## src/rtl/led_out_pkg.sv

```systemverilog
// Shared types and default timing constants for the LED/buzzer driver.
// Optional macro LED_OUT_EDGE_EN selects level inputs with edge detect.
package led_out_pkg;

  typedef enum logic [1:0] {
    IDLE = 2'd0,
    ON   = 2'd1,
    GAP  = 2'd2
  } state_t;

  localparam int DIV_40HZ      = 1250000;
  localparam int ON_TICKS_DEF  = 4;
  localparam int OFF_TICKS_DEF = 4;
  localparam int PEND_MAX_DEF  = 7;

  function automatic int imax(input int a, input int b);
    return (a > b) ? a : b;
  endfunction

endpackage

```

## src/rtl/led_out_chan.sv

```systemverilog
// One indicator channel: flash FSM, tick counter, pending-flash counter.
// With LED_OUT_EDGE_EN, pin is a level fed through a 2-FF sync + edge detect.
module led_out_chan
  import led_out_pkg::*;
#(
  parameter int ON_TICKS  = ON_TICKS_DEF,
  parameter int OFF_TICKS = OFF_TICKS_DEF,
  parameter int PEND_MAX  = PEND_MAX_DEF
) (
  input  logic clk,
  input  logic rst_n,
  input  logic tick,
  input  logic pin,
  output logic nlout,
  output logic busy
);

  localparam int CW = $clog2(imax(ON_TICKS, OFF_TICKS) + 1);
  localparam int PW = $clog2(PEND_MAX + 1);

  logic ev;

`ifdef LED_OUT_EDGE_EN
  logic [2:0] sr;

  // two sync stages plus one history stage for rise detection
  always_ff @(posedge clk or negedge rst_n) begin
    if (!rst_n) sr <= '0;
    else        sr <= {sr[1:0], pin};
  end

  assign ev = sr[1] & ~sr[2];
`else
  assign ev = pin;
`endif

  state_t        state, state_n;
  logic [CW-1:0] cnt, cnt_n;
  logic [PW-1:0] pend, pend_n;
  logic          pend_up;

  assign pend_up = ev && (pend != PW'(PEND_MAX));

  // next state, tick count and pending count
  always_comb begin
    state_n = state;
    cnt_n   = cnt;
    pend_n  = pend;
    unique case (state)
      IDLE: begin
        if (ev) begin
          state_n = ON;
          cnt_n   = '0;
        end
      end
      ON: begin
        if (pend_up) pend_n = pend + 1'b1;
        if (tick) begin
          if (cnt == CW'(ON_TICKS - 1)) begin
            state_n = GAP;
            cnt_n   = '0;
          end else begin
            cnt_n = cnt + 1'b1;
          end
        end
      end
      GAP: begin
        if (pend_up) pend_n = pend + 1'b1;
        if (tick) begin
          if (cnt == CW'(OFF_TICKS - 1)) begin
            cnt_n = '0;
            if (pend != '0) begin
              state_n = ON;
              pend_n  = ev ? pend : pend - 1'b1;
            end else if (ev) begin
              state_n = ON;
              pend_n  = '0;
            end else begin
              state_n = IDLE;
            end
          end else begin
            cnt_n = cnt + 1'b1;
          end
        end
      end
      default: begin
        state_n = IDLE;
        cnt_n   = '0;
        pend_n  = '0;
      end
    endcase
  end

  // state registers; output registered from next state
  always_ff @(posedge clk or negedge rst_n) begin
    if (!rst_n) begin
      state <= IDLE;
      cnt   <= '0;
      pend  <= '0;
      nlout <= 1'b1;
    end else begin
      state <= state_n;
      cnt   <= cnt_n;
      pend  <= pend_n;
      nlout <= (state_n != ON);
    end
  end

  assign busy = (state != IDLE) || (pend != '0);

endmodule

```

## src/rtl/led_out.sv

```systemverilog
// Multi-channel active-low flash driver with shared 40 Hz prescaler.
// Optional macro LED_OUT_EDGE_EN: PIN treated as async level inputs.
module led_out
  import led_out_pkg::*;
#(
  parameter int NCH       = 3,
  parameter int DIV       = DIV_40HZ,
  parameter int ON_TICKS  = ON_TICKS_DEF,
  parameter int OFF_TICKS = OFF_TICKS_DEF,
  parameter int PEND_MAX  = PEND_MAX_DEF
) (
  input  logic           CLK,
  input  logic           nRST,
  input  logic [NCH-1:0] PIN,
  output logic [NCH-1:0] nLOUT,
  output logic [NCH-1:0] BUSY
);

  localparam int PW = (DIV > 1) ? $clog2(DIV) : 1;

  logic [PW-1:0] pcnt;
  logic          tick;

  assign tick = (pcnt == PW'(DIV - 1));

  // free-running prescaler shared by all channels
  always_ff @(posedge CLK or negedge nRST) begin
    if (!nRST)     pcnt <= '0;
    else if (tick) pcnt <= '0;
    else           pcnt <= pcnt + 1'b1;
  end

  for (genvar i = 0; i < NCH; i++) begin : g_ch
    led_out_chan #(
      .ON_TICKS (ON_TICKS),
      .OFF_TICKS(OFF_TICKS),
      .PEND_MAX (PEND_MAX)
    ) u_ch (
      .clk  (CLK),
      .rst_n(nRST),
      .tick (tick),
      .pin  (PIN[i]),
      .nlout(nLOUT[i]),
      .busy (BUSY[i])
    );
  end

endmodule
```

## config.mk

```make
export PLATFORM = ihp-sg13g2
export DESIGN_NAME = led_out
export DESIGN_NICKNAME = d
export VERILOG_FILES = /design/src/rtl/led_out_pkg.sv /design/src/rtl/led_out_chan.sv /design/src/rtl/led_out.sv
export SDC_FILE = /design/constraint.sdc
export NUM_CORES = 1
export LEC_CHECK = 0
export ABC_AREA = 0
export CORE_MARGIN = 20
export CORE_UTILIZATION = 36
export DETAILED_ROUTE_END_ITERATION = 8
export DONT_BUFFER_PORTS = 1
export PLACE_DENSITY = 0.51
export SLEW_MARGIN = 0
export SYNTH_ARGS = -nofsm -noshare
export SYNTH_HDL_FRONTEND = slang
export SYNTH_SLANG_ARGS = --single-unit
```

## constraint.sdc

```tcl
create_clock -name CLK -period 1.8 [get_ports CLK]
set_input_delay 0.09 -clock CLK [delete_from_list [all_inputs] [get_ports CLK]]
set_output_delay 0.09 -clock CLK [all_outputs]
set_load 0.02 [all_outputs]
```

=== After elaboration in Yosys (flattened, before gate mapping) ===
Index checks and enable logic that the tools add are counted.

* Register bits: 48
* Input bits: 5
* Output and inout bits: 6
* Logic and storage cells: 133

* $add $sub $neg: 10
* Eq/ne operators: 25
* Multiplexer cells: 58
* Bitwise logic cells: 3
* Reductions and logical operators: 24

{| class="wikitable"
|+ Operator list
! cell !! number
|-
| $mux W3 || 27
|-
| $mux W2 || 18
|-
| $pmux W3 S3 || 3
|-
| $add A21 B1 Y21 const B || 1
|-
| $eq A21 B21 Y1 const B || 1
|-
| $mux W21 || 1
|-
| $add A3 B1 Y3 const B || 6
|-
| $pmux W2 S3 || 3
|-
| $pmux W3 S2 || 3
|-
| $ne A5 B5 Y1 const B || 3
|-
| $ne A2 B1 Y1 const B || 6
|-
| $reduce_and A2 Y1 || 6
|-
| $eq A3 B2 Y1 const B || 3
|-
| $ne A3 B3 Y1 const B || 3
|-
| $reduce_bool A3 Y1 || 3
|-
| $sub A3 B1 Y3 const B || 3
|-
| $eq A2 B1 Y1 const B || 3
|-
| $eq A2 B2 Y1 const B || 3
|-
| $logic_not A2 Y1 || 3
|-
| $ne A2 B2 Y1 const B || 3
|-
| $reduce_bool A2 Y1 || 3
|-
| $reduce_or A2 Y1 || 3
|-
| $logic_and A1 B1 Y1 || 3
|-
| $logic_or A1 B1 Y1 || 3
|-
| other kinds (2) || 6
|}

=== Longest topological paths before layout ===
Gate-level depths: netlist (run 1).

* Depth in word-level cells: 8
* Mapped depth: 7
* Gate-level depth less buffers: 6

=== Cells and area by module ===
Synthesis (run 1) repeated with hierarchy kept, for this count alone.

* Cell total of the unflattened synthesis: 321
* Area, all modules: 4987.7 µm²

{| class="wikitable"
|+ By module, submodules not included
! module !! instances !! cells each !! area an instance (µm²) !! seq. area each (µm²)
|-
| led_out_chan at g_ch[1].u_ch ... || 2 || 78 || 1081.3 || 440.9
|-
| led_out || 1 || 88 || 1741.8 || 1028.8
|-
| led_out_chan at g_ch[0].u_ch || 1 || 77 || 1083.2 || 440.9
|}

=== Worst setup path after synthesis (run 1) ===
No wires, ideal clock.

* Path type: reg2reg
* Start point: reg pcnt[3]
* End point: reg g_ch[1].u_ch.pend[0]
* Setup time: 0.117 ns
* Arrival: 1.330 ns
* Data required time: 1.683 ns
* Path slack: 0.353 ns
* Stages on the path, launching flop included: 8
* Buffers on the path: 1
* Clock period less this slack: 1.447 ns
* Cells stage by stage: dfrbpq_1 nand4_1 or4_1 buf_4 nor4_2 mux2_2 a21oi_1 a21o_1

* Longest elaborated chain between the ends: 3
* Elaborated cells on any way between the ends: 5
* Classes of those cells: 2 x eq/ne; 2 x mux; 1 x reduce/logical

{| class="wikitable"
|+ Ends and longest elaborated chain
! element !! line !! source
|-
| start, declared || led_out.sv:21 || <nowiki>logic [PW-1:0] pcnt;</nowiki>
|-
| start signal, assigned || led_out.sv:30 || <nowiki>else pcnt <= pcnt + 1'b1;</nowiki>
|-
| $eq A21 B21 Y1 * || led_out.sv:24 || <nowiki>assign tick = (pcnt == PW'(DIV - 1));</nowiki>
|-
| $ne A5 B5 Y1 (no line) / $mux W3 (equally long branches) || - ||
|-
| $reduce_and A2 Y1 (no line) / $pmux W3 S3 (equally long branches) || - ||
|-
| end signal, assigned || led_out_chan.sv:104 || <nowiki>pend <= pend_n;</nowiki>
|-
| end, declared || led_out_chan.sv:39 || <nowiki>logic [PW-1:0] pend, pend_n;</nowiki>
|}

Mark *: on every way between the ends. The rest lies on a longest branch, timed or not.
A chain may end at the register's enable or synchronous reset.

=== Final worst setup path (run 1) ===
* Start point: reg pcnt[0]
* End point: reg g_ch[1].u_ch.pend[0]

Same word-level chain as after synthesis.

==> flow_summary_export.csv, run 1 <==
group,metric,value,unit
outcome,status,"complete, no violations",
clock_tree,clk_pin_slew,0.05,ns
clock_tree,numCtsBuffers,9,
route,viasPerCell,6.726,
synthesis,yosysTopAreaCellShare,0.4569,
global_routing,antenna_found_initial,0,
global_routing,grt_max_degree,49,
clock_tree,h-tree-depth,3,
synthesis,yosysUniqueCellTypes,31,
global_routing,overflow,0,
placement,dpl.hpwl,5677,um
layout,postLayoutCoreUtil,0.3937,
placement,portBuffers,0,
die,ioPinCount,11,
layout,seqCellArea,2351,sq um
route,via_count,2334,
sta,max_freq,630.4,MHz
sta,rsz0062_at_grt,"false",
route,firstDrtPassIters,4,
synthesis,synth_xor_xnor_area_share,0.07050,
sta,period_share,0.8813,
sta,hold_viol,0,
layout,fill_cells,852,
pwr,vdd_drop_max,5.240,mV
sta,drv_slew,0,
synthesis,synth_compound_area_frac,0.1223,
route,drt_iter0_markers,127,
layout,n_antenna_cell,0,
synthesis,syn_area_per_cell,15.32,sq um
route,wirelength,8591,um
die,rows,30,
sta,max-slew-margin-rel,0.8454,
die,taps,0,
global_routing,grt_pass1_vias,2283,
pwr,leakagePower,530.7,nW
clock_tree,clk_latency,0.24,ns
synthesis,yosys.area_share.simple,0.2845,
synthesis,postSynthCellCount,336,
die,core_area,13500,sq um
sta,tightestPinTransition,0.3875,ns
clock_tree,cts_tree,"built",
die,dieArea,25460,sq um
sta,skew,0.007374,ns
synthesis,syn_nets,341,
sta,fin_tns_setup,0,ns
clock_tree,cts-root-buf,"buf_4",
route,ant_nets,0,
placement,gp_congestion,0.4850,
worst_hold_path,hold_class,"in2reg",
sta,min_period,1.586,ns
synthesis,synth_area,5147,sq um
sta,setup_viol,0,
synthesis,ys_ff_latch,48,
critical_path,crit_type,"reg2reg",
sta,drv_fanout,0,
synthesis,synthFlopType,"dfrbpq_1",
route,wire_per_inst,24.76,um
clock_tree,cts_sinks,48,
die,die_h,159.6,um
layout,layout_common_cells,"dfrbpq_1, nand2_1, o21ai_1",
synthesis,yosysTopAreaCell,"dfrbpq_1",
clock_tree,clock_path_buffers,2,
die,fp.dieW,159.6,um
layout,multi_input_area,2513,sq um
route,drc,0,
layout,drive_gt1_frac,0.04323,
global_routing,grt_pass1_wl,13960,um
synthesis,synthMuxAreaShare,0.01093,
synthesis,synth-seq-area-share,0.4569,
synthesis,synth_comb_area_leader,"simple AND/OR/NAND/NOR gates",
critical_path,worst-path-max-fanout,8,
critical_path,start_kind,"flop",
critical_path,cp.required,1.92,ns
layout,final_nets,354,
synthesis,ys_warn_count,1,
layout,area_delta_synth_final,3.243,%
flow_run,drv_cap,0,
layout,final_common_cell,"dfrbpq_1",
synthesis,yosys-top-cells-area,"dfrbpq_1, nand2_1, xnor2_1",
die,initial_core_util,0.3813,
global_routing,grt_use_total,0.04675,
critical_path,endpoint_kind,"flop",
layout,fin_area,5314,sq um
placement,place_area,5077,sq um
pwr,powerDensity,362.6,nW/um^2
critical_path,crit_arrival,1.71,ns
==> state kept, by name (all words and copies together), names as in the netlist <==
signal	flops
g_ch.u_ch.nlout	3
pcnt	21
g_ch.u_ch.state	6
g_ch.u_ch.cnt	9
g_ch.u_ch.pend	9
==> layer usage <==
metal	vias up	global-route usage	wire length, um
Metal1	1232	-	-
Metal2	1066	0.1103	4452
Metal3	36	0.07986	3981
Metal4	0	0	156
Metal5	-	0	0
==> path summary, 6_finish.rpt <==
kind | end | slack [ns] | from | depth (start not counted)
worst max-delay path | g_ch[1].u_ch.pend[0]$_DFFE_PN0P_ | 0.21 | pcnt[0]$_DFF_PN0_ | 6
worst min register to register | g_ch[2].u_ch.cnt[2]$_DFFE_PN0P_ | 0.28 | g_ch[2].u_ch.cnt[2]$_DFFE_PN0P_ | 1
min in group asynchronous | pcnt[4]$_DFF_PN0_ | 0.50 | nRST | 2
worst min-delay path | g_ch[1].u_ch.cnt[0]$_DFFE_PN0P_ | 0.01 | PIN[1] | 3
max in group asynchronous | g_ch[0].u_ch.pend[0]$_DFFE_PN0P_ | 0.92 | nRST | 3
worst max register to register | g_ch[1].u_ch.pend[0]$_DFFE_PN0P_ | 0.21 | pcnt[0]$_DFF_PN0_ | 6
==> critical path: stages, from the launching register on <==
cell and delay [ns]:
dfrbpq_1 0.24, nand4_1 0.18, or4_1 0.30, nor4_2 0.34
mux2_2 0.26, a21oi_1 0.08, a21o_1 0.08
==> cell families after synthesis <==
kind of cell | count (synthesis)
buffers and inverters | 42
AOI/OAI and AO/OA | 62
xor gates and xnor gates | 25
DFF | 48
muxes | 3
and+or+nand+nor | 156
==> where the power goes <==
group / switching, mW / total [mW] / internal [mW]
Sequential: 0.0208 / 1.43 / 1.40
Combinational: 0.0460 / 0.0807 / 0.0346
Clock: 0.236 / 0.421 / 0.184
Total: 0.303 / 1.93 / 1.62
==> final cells by class <==
type	instances	share of cell area
inverter	17	0.01741
multi-input combinational	246	0.4729
clock buffer	9	0.02458
timing repair buffer	27	0.04268
sequential	48	0.4425
==> Yosys cell counts (all sizes together), types with 12 or more instances <==
master	number
nand3	15
nand2	31
xnor2	15
nor3	19
inv	17
nor2b	12
a21oi	18
nor2	23
dfrbpq	48
o21ai	24
buf	25
==> stage by stage <==
stage	setup slack (ns)	hold slack (ns)	std cells	total power, mW
finish	0.2137	0.01037	347	1.927
global route	0.01087	0.0001066	347	2.000
CTS	0.1537	0.002632	338	1.940
detailed placement	0.1829	0.2112	327	1.500
global placement	0.2290	0.2100	327	1.500
floorplan	0.3533	0.1870	336	1.490
==> repair_timing <==
action,4_1_cts,5_1_grt
gates resized for setup,0,0
hold endpoints to repair,50,1
setup buffers,0,0
setup endpoints to repair,0,1
hold buffers,2,1
(Power assumes the default switching activity.)
==> run 2, diff against run 1 <==
- ABC_AREA: 0 -> 1
- PLACE_DENSITY: 0.51 -> 0.52
==> run 2 against run 1 <==
  * Clock skew shrank 0.0033 ns
  * Clock power shrank 4%
  * Combinational power grew to 2.7 times the previous value
  * Maximum frequency shrank 4.1%
  * Sequential power grew 7%
  * Synthesized cell count shrank 9.8%
  * Cell count shrank 3.7%
  * First-iteration DRC count shrank 35%
  * Setup slack lost 0.067 ns
  * Die area shrank 9.5%
  * Total power grew 12%
==> flow_summary_export.csv, run 2 <==
group,metric,value,unit
critical_path,crit_arrival,1.77,ns
synthesis,postSynthCellCount,303,
sta,whs,0.1245,ns
layout,reg.largest.list,"pcnt: 21 flops, g_ch.u_ch.cnt: 9 flops, g_ch.u_ch.pend: 9 flops",
synthesis,ys_ff_latch,48,
route,viasPerCell,5.814,
route,ant_nets,0,
layout,area_delta_synth_final,7.779,%
synthesis,synthFlopType,"dfrbpq_1",
flow_run,drv_cap,0,
die,fp.dieW,151.8,um
sta,skew,0.004058,ns
layout,layout_common_cells,"dfrbpq_1, inv_1, nor2_1",
layout,n_antenna_cell,0,
critical_path,crit_type,"reg2reg",
critical_path,reg2reg_slack,0.15,ns
placement,gp_congestion,0.4661,
clock_tree,clock_path_buffers,2,
sta,setup_viol,0,
synthesis,yosysMostFrequentCell,"dfrbpq_1",
sta,max-slew-margin-rel,0.9058,
layout,postLayoutCoreUtil,0.4116,
sta,max_freq,604.8,MHz
global_routing,grt_max_degree,49,
critical_path,worst-path-max-fanout,6,
die,die_h,151.8,um
global_routing,grt_pass1_vias,1926,
route,wire_per_inst,20.08,um
worst_hold_path,worstHoldEndpoint,"g_ch[2].u_ch.cnt[2]$_DFFE_PN0P_",
sta,period_share,0.9186,
critical_path,cp.required,1.92,ns
route,drt-metal2-wl,3634,um
clock_tree,clk_pin_slew,0.05,ns
clock_tree,cts-root-buf,"buf_4",
die,core_area,11790,sq um
die,ioPinCount,11,
route,wl_metal4,48,um
synthesis,ys_warn_count,1,
placement,dpl.hpwl,4728,um
layout,drive_gt1_frac,0.06287,
synthesis,syn_area_per_cell,14.86,sq um
worst_hold_path,hp-start,"PIN[2]",
global_routing,antenna_found_initial,0,
placement,dp.cells,310,
layout,final_common_cell,"dfrbpq_1",
synthesis,synth_area,4502,sq um
global_routing,overflow,0,
clock_tree,cts_sinks,48,
route,via_count,1942,
worst_hold_path,hold_path_depth,3,
synthesis,yosysTopAreaCell,"dfrbpq_1",
route,routed-wl-metal3,3025,um
die,rows,28,
synthesis,synth-seq-area-share,0.5224,
sta,drv_fanout,0,
layout,finalNonFillerCells,334,
synthesis,yosysUniqueCellTypes,24,
sta,hold_viol,0,
critical_path,timing.rr.start,"pcnt[7]$_DFF_PN0_",
synthesis,synthTopCellsByCount,"dfrbpq_1, inv_1, nor2_1",
critical_path,start_kind,"flop",
synthesis,yosys-top-cells-area,"dfrbpq_1, nor2_1, nand2_1",
pwr,vdd_drop_max,3.199,mV
clock_tree,h-tree-depth,3,
outcome,status,"complete, no violations",
critical_path,reg2regPathDepth,11,
critical_path,endpoint_kind,"flop",
route,drc,0,
global_routing,grt_pass1_wl,10930,um
worst_hold_path,hold_class,"in2reg",
die,taps,0,
layout,multi_input_area,1872,sq um
route,drt_iter0_markers,83,
sta,drv_slew,0,
layout,final_nets,341,
clock_tree,cts_tree,"built",
layout,fill_cells,759,
clock_tree,numCtsBuffers,9,
pwr,powerDensity,444.2,nW/um^2
layout,regMostFlops,"pcnt",
sta,min_period,1.653,ns
clock_tree,clk_latency,0.23,ns
layout,largest_reg_flops,21,
die,dieArea,23050,sq um
critical_path,rr_endpoint,"g_ch[1].u_ch.pend[1]$_DFFE_PN0P_",
synthesis,syn_nets,308,
global_routing,grt_use_total,0.04070,
route,firstDrtPassIters,4,
die,initial_core_util,0.3819,
placement,portBuffers,0,
pwr,leakagePower,448.3,nW
sta,fin_tns_setup,0,ns
route,wirelength,6707,um
sta,tightestPinTransition,0.2361,ns
layout,seqCellArea,2351,sq um
synthesis,yosysTopAreaCellShare,0.5224,
==> run 2: what timing repair did <==
action / CTS / global route
gates resized for setup: 0 / 2
hold buffers: 4 / 0
setup buffers: 0 / 3
endpoints found under the hold margin: 54 / 0
endpoints found under the setup margin: 0 / 8
==> run 2: metrics by stage <==
stage / power [mW] / instance area [sq um] / worst slack (ns)
after global placement: 1.740 / 4552 / 0.09139
final: 2.155 / 4852 / 0.1466
after floorplan: 1.710 / 4502 / 0.09952
after detailed placement: 1.745 / 4552 / 0.06677
after global routing: 2.251 / 4852 / -0.001993
after CTS: 2.172 / 4748 / 0.05738
==> run 2: worst max-delay path: stages, from the launching register on <==
cell and delay [ns]:
dfrbpq_1 0.20, inv_1 0.08, nor3_1 0.11, nand4_1 0.12, nor4_2 0.13, nand2_2 0.14, nor2b_1 0.07, inv_1 0.07
nor2b_1 0.10, nand2b_1 0.09, o21ai_1 0.22, mux2_1 0.21
==> run 2: logic make-up (layout without fill, tap and decap cells) <==
group	Yosys count	after routing	share of synthesized area
flip-flops	48	48	0.5224
buffers and inverters	53	84	0.06651
XOR/XNOR	7	7	0.02257
AND/OR/NAND/NOR	138	138	0.2620
multiplexers	4	4	0.01612
AO/OA/AOI/OAI	53	53	0.1104
==> run 2: worst max path at each step <==
stage	start	end	slack (ns)
2_1_floorplan	pcnt[0]$_DFF_PN0_	pcnt[20]$_DFF_PN0_	0.1
6_report	pcnt[7]$_DFF_PN0_	g_ch[1].u_ch.pend[1]$_DFFE_PN0P_	0.15
3_3_place_gp	pcnt[7]$_DFF_PN0_	g_ch[0].u_ch.pend[1]$_DFFE_PN0P_	0.09
5_1_grt	pcnt[13]$_DFF_PN0_	g_ch[1].u_ch.pend[2]$_DFFE_PN0P_	-0.002
4_1_cts	pcnt[7]$_DFF_PN0_	g_ch[0].u_ch.pend[1]$_DFFE_PN0P_	0.06
3_5_place_dp	pcnt[7]$_DFF_PN0_	g_ch[0].u_ch.pend[1]$_DFFE_PN0P_	0.07
==> run 2: metal layers <==
metal / part of all wire / global-route usage / vias up
Metal1: - / - / 1088
Metal2: 0.54 / 0.09792 / 840
Metal4: 0.0072 / 0 / 0
Metal3: 0.45 / 0.06823 / 14
Metal5: 0 / 0 / -
==> run 2: cell type report <==
type / instances / area share
clock buffer: 9 / 0.02693
inverter: 47 / 0.05273
multi-input combinational: 202 / 0.3859
sequential: 48 / 0.4847
timing repair buffer: 28 / 0.04974
==> run 2: power breakdown <==
part | internal, mW | switching [mW]
clock network | 0.184 | 0.220
logic | 0.0997 | 0.119
registers | 1.48 | 0.0493
total | 1.77 | 0.388
==> run 3, diff against run 2 <==
- SETUP_SLACK_MARGIN: default -> 0.4
==> run 3 against run 2 <==
  * Non-clock buffer count grew 66
  * Total power grew 3.1%
  * Clock power grew 15%
==> flow_summary_export.csv, run 3 (synthesis gave the netlist of run 2 again) <==
group,metric,value,unit
layout,regMostFlops,"pcnt",
critical_path,reg2regPathDepth,19,
route,routed-wl-metal3,3557,um
route,firstDrtPassIters,4,
sta,rsz0062_at_grt,"true",
die,dieArea,23050,sq um
clock_tree,clk_latency,0.23,ns
placement,dpl.hpwl,4806,um
flow_run,drv_cap,0,
critical_path,start_kind,"flop",
critical_path,path_cells,"nand2_2, nor3_2, buf_1, nand4_1, buf_1, buf_1, buf_1, buf_1, buf_1, buf_1, buf_1, buf_1, buf_1, buf_1, buf_1, buf_1, inv_1, nor2_1, nor3_1",
clock_tree,cts-root-buf,"buf_4",
critical_path,crit_top_cell,"buf_1",
placement,dp.cells,306,
sta,setup_slack,0.05487,ns
sta,max-slew-margin-rel,0.8983,
placement,portBuffers,0,
pwr,powerDensity,401.5,nW/um^2
global_routing,grt_pass1_vias,2205,
layout,final_nets,407,
die,fp.dieW,151.8,um
route,drt-metal2-wl,4627,um
critical_path,worst_path_largest_cell_delay,0.20,ns
route,viasPerCell,5.559,
global_routing,grt_pass1_wl,13080,um
layout,largest_reg_flops,21,
placement,post-place-ws,0.07026,ns
outcome,status,"complete, no violations",
die,initial_core_util,0.3819,
sta,min_period,1.745,ns
die,die_h,151.8,um
layout,drive_gt1_frac,0.1527,
route,ant_nets,0,
placement,gp_congestion,0.4734,
clock_tree,cts_tree,"built",
layout,area_delta_synth_final,22.93,%
clock_tree,cts_sinks,48,
placement,place_area,4556,sq um
critical_path,endpoint_kind,"flop",
layout,n_antenna_cell,0,
route,wl_metal4,110,um
clock_tree,clock_path_buffers,2,
layout,fin_area,5534,sq um
sta,tightestPinTransition,0.2551,ns
global_routing,grt_use_total,0.04884,
route,wirelength,8295,um
sta,period_share,0.9695,
sta,drv_slew,0,
pwr,vdd_drop_max,3.899,mV
worst_hold_path,hold_path_depth,4,
pwr,leakagePower,410.6,nW
die,rows,28,
critical_path,worst-path-max-fanout,2,
global_routing,antenna_found_initial,0,
sta,setup_viol,0,
layout,layout_common_cells,"buf_1, inv_1, dfrbpq_1",
clock_tree,clk_pin_slew,0.05,ns
layout,fill_cells,730,
critical_path,critical_path.slowest_cell,"dfrbpq_2",
layout,final_common_cell,"buf_1",
die,taps,0,
layout,finalNonFillerCells,406,
layout,reg.largest.list,"pcnt: 21 flops, g_ch.u_ch.cnt: 9 flops, g_ch.u_ch.pend: 9 flops",
clock_tree,numCtsBuffers,9,
critical_path,cp.required,1.90,ns
sta,skew,0.003927,ns
global_routing,overflow,0,
critical_path,crit_type,"reg2reg",
sta,hold_viol,0,
route,drt_iter0_markers,122,
die,ioPinCount,11,
clock_tree,h-tree-depth,3,
critical_path,crit_arrival,1.84,ns
global_routing,grt_max_degree,28,
route,via_count,2257,
sta,drv_fanout,0,
die,core_area,11790,sq um
route,wire_per_inst,20.43,um
sta,max_freq,573.0,MHz
worst_hold_path,hold_class,"in2reg",
route,drc,0,
## run 3: power by group
| part | total (mW) | internal [mW] | switching [mW] |
|---|---|---|---|
| logic | 0.223 | 0.101 | 0.122 |
| registers | 1.54 | 1.48 | 0.0520 |
| clock network | 0.463 | 0.221 | 0.241 |
## run 3: cell type report
class	instances	area [sq um]	area share
Clock buffer	15	174.2	0.03148
Inverter	47	268.5	0.04852
Multi-Input combinational cell	202	1941	0.3508
Sequential cell	48	2362	0.4269
Timing Repair Buffer	94	787.5	0.1423
## run 3: path summary, 6_finish.rpt
check,from,end,slack [ns]
min in group asynchronous,nRST,pcnt[5]$_DFF_PN0_,0.57
setup reg to reg,pcnt[1]$_DFF_PN0_,pcnt[7]$_DFF_PN0_,0.05
hold reg to reg,g_ch[1].u_ch.cnt[2]$_DFFE_PN0P_,g_ch[1].u_ch.cnt[2]$_DFFE_PN0P_,0.28
setup / recovery,pcnt[1]$_DFF_PN0_,pcnt[7]$_DFF_PN0_,0.05
hold / removal,PIN[1],g_ch[1].u_ch.pend[2]$_DFFE_PN0P_,0.13
max in group asynchronous,nRST,g_ch[0].u_ch.cnt[1]$_DFFE_PN0P_,0.67
## run 3: repair_timing
item | in CTS | in global routing
pin swaps | 9 | 6
hold buffers | 4 | 1
setup buffers | 62 | 11
setup endpoints to repair | 21 | 33
resized for setup | 14 | 21
endpoints found under the hold margin | 31 | 1
## run 3: critical path: cells and delay by family, from the launching register on
kind / cells / cell delay, ns
buffers and inverters: 14 / 1.00
DFF: 1 / 0.20
and+or+nand+nor: 5 / 0.43
## run 3: through the flow
step           hold slack (ns)  utilization  total power, mW  setup TNS, ns
2_1_floorplan           0.1870            -            1.712              0
3_3_place_gp            0.2109       0.3865            1.747              0
3_5_place_dp            0.2135       0.3865            1.747              0
4_1_cts               0.005293       0.4504            2.231              0
5_1_grt                 0.1174       0.4695            2.328       -0.02324
6_report                0.1316       0.4695            2.222              0
## run 3: metal layers
| metal | vias to the layer above | track usage | part of all wire |
|---|---|---|---|
| Metal5 | - | 0 | 0 |
| Metal4 | 0 | 0 | 0.013 |
| Metal1 | 1223 | - | - |
| Metal3 | 33 | 0.07838 | 0.43 |
| Metal2 | 1001 | 0.1221 | 0.56 |
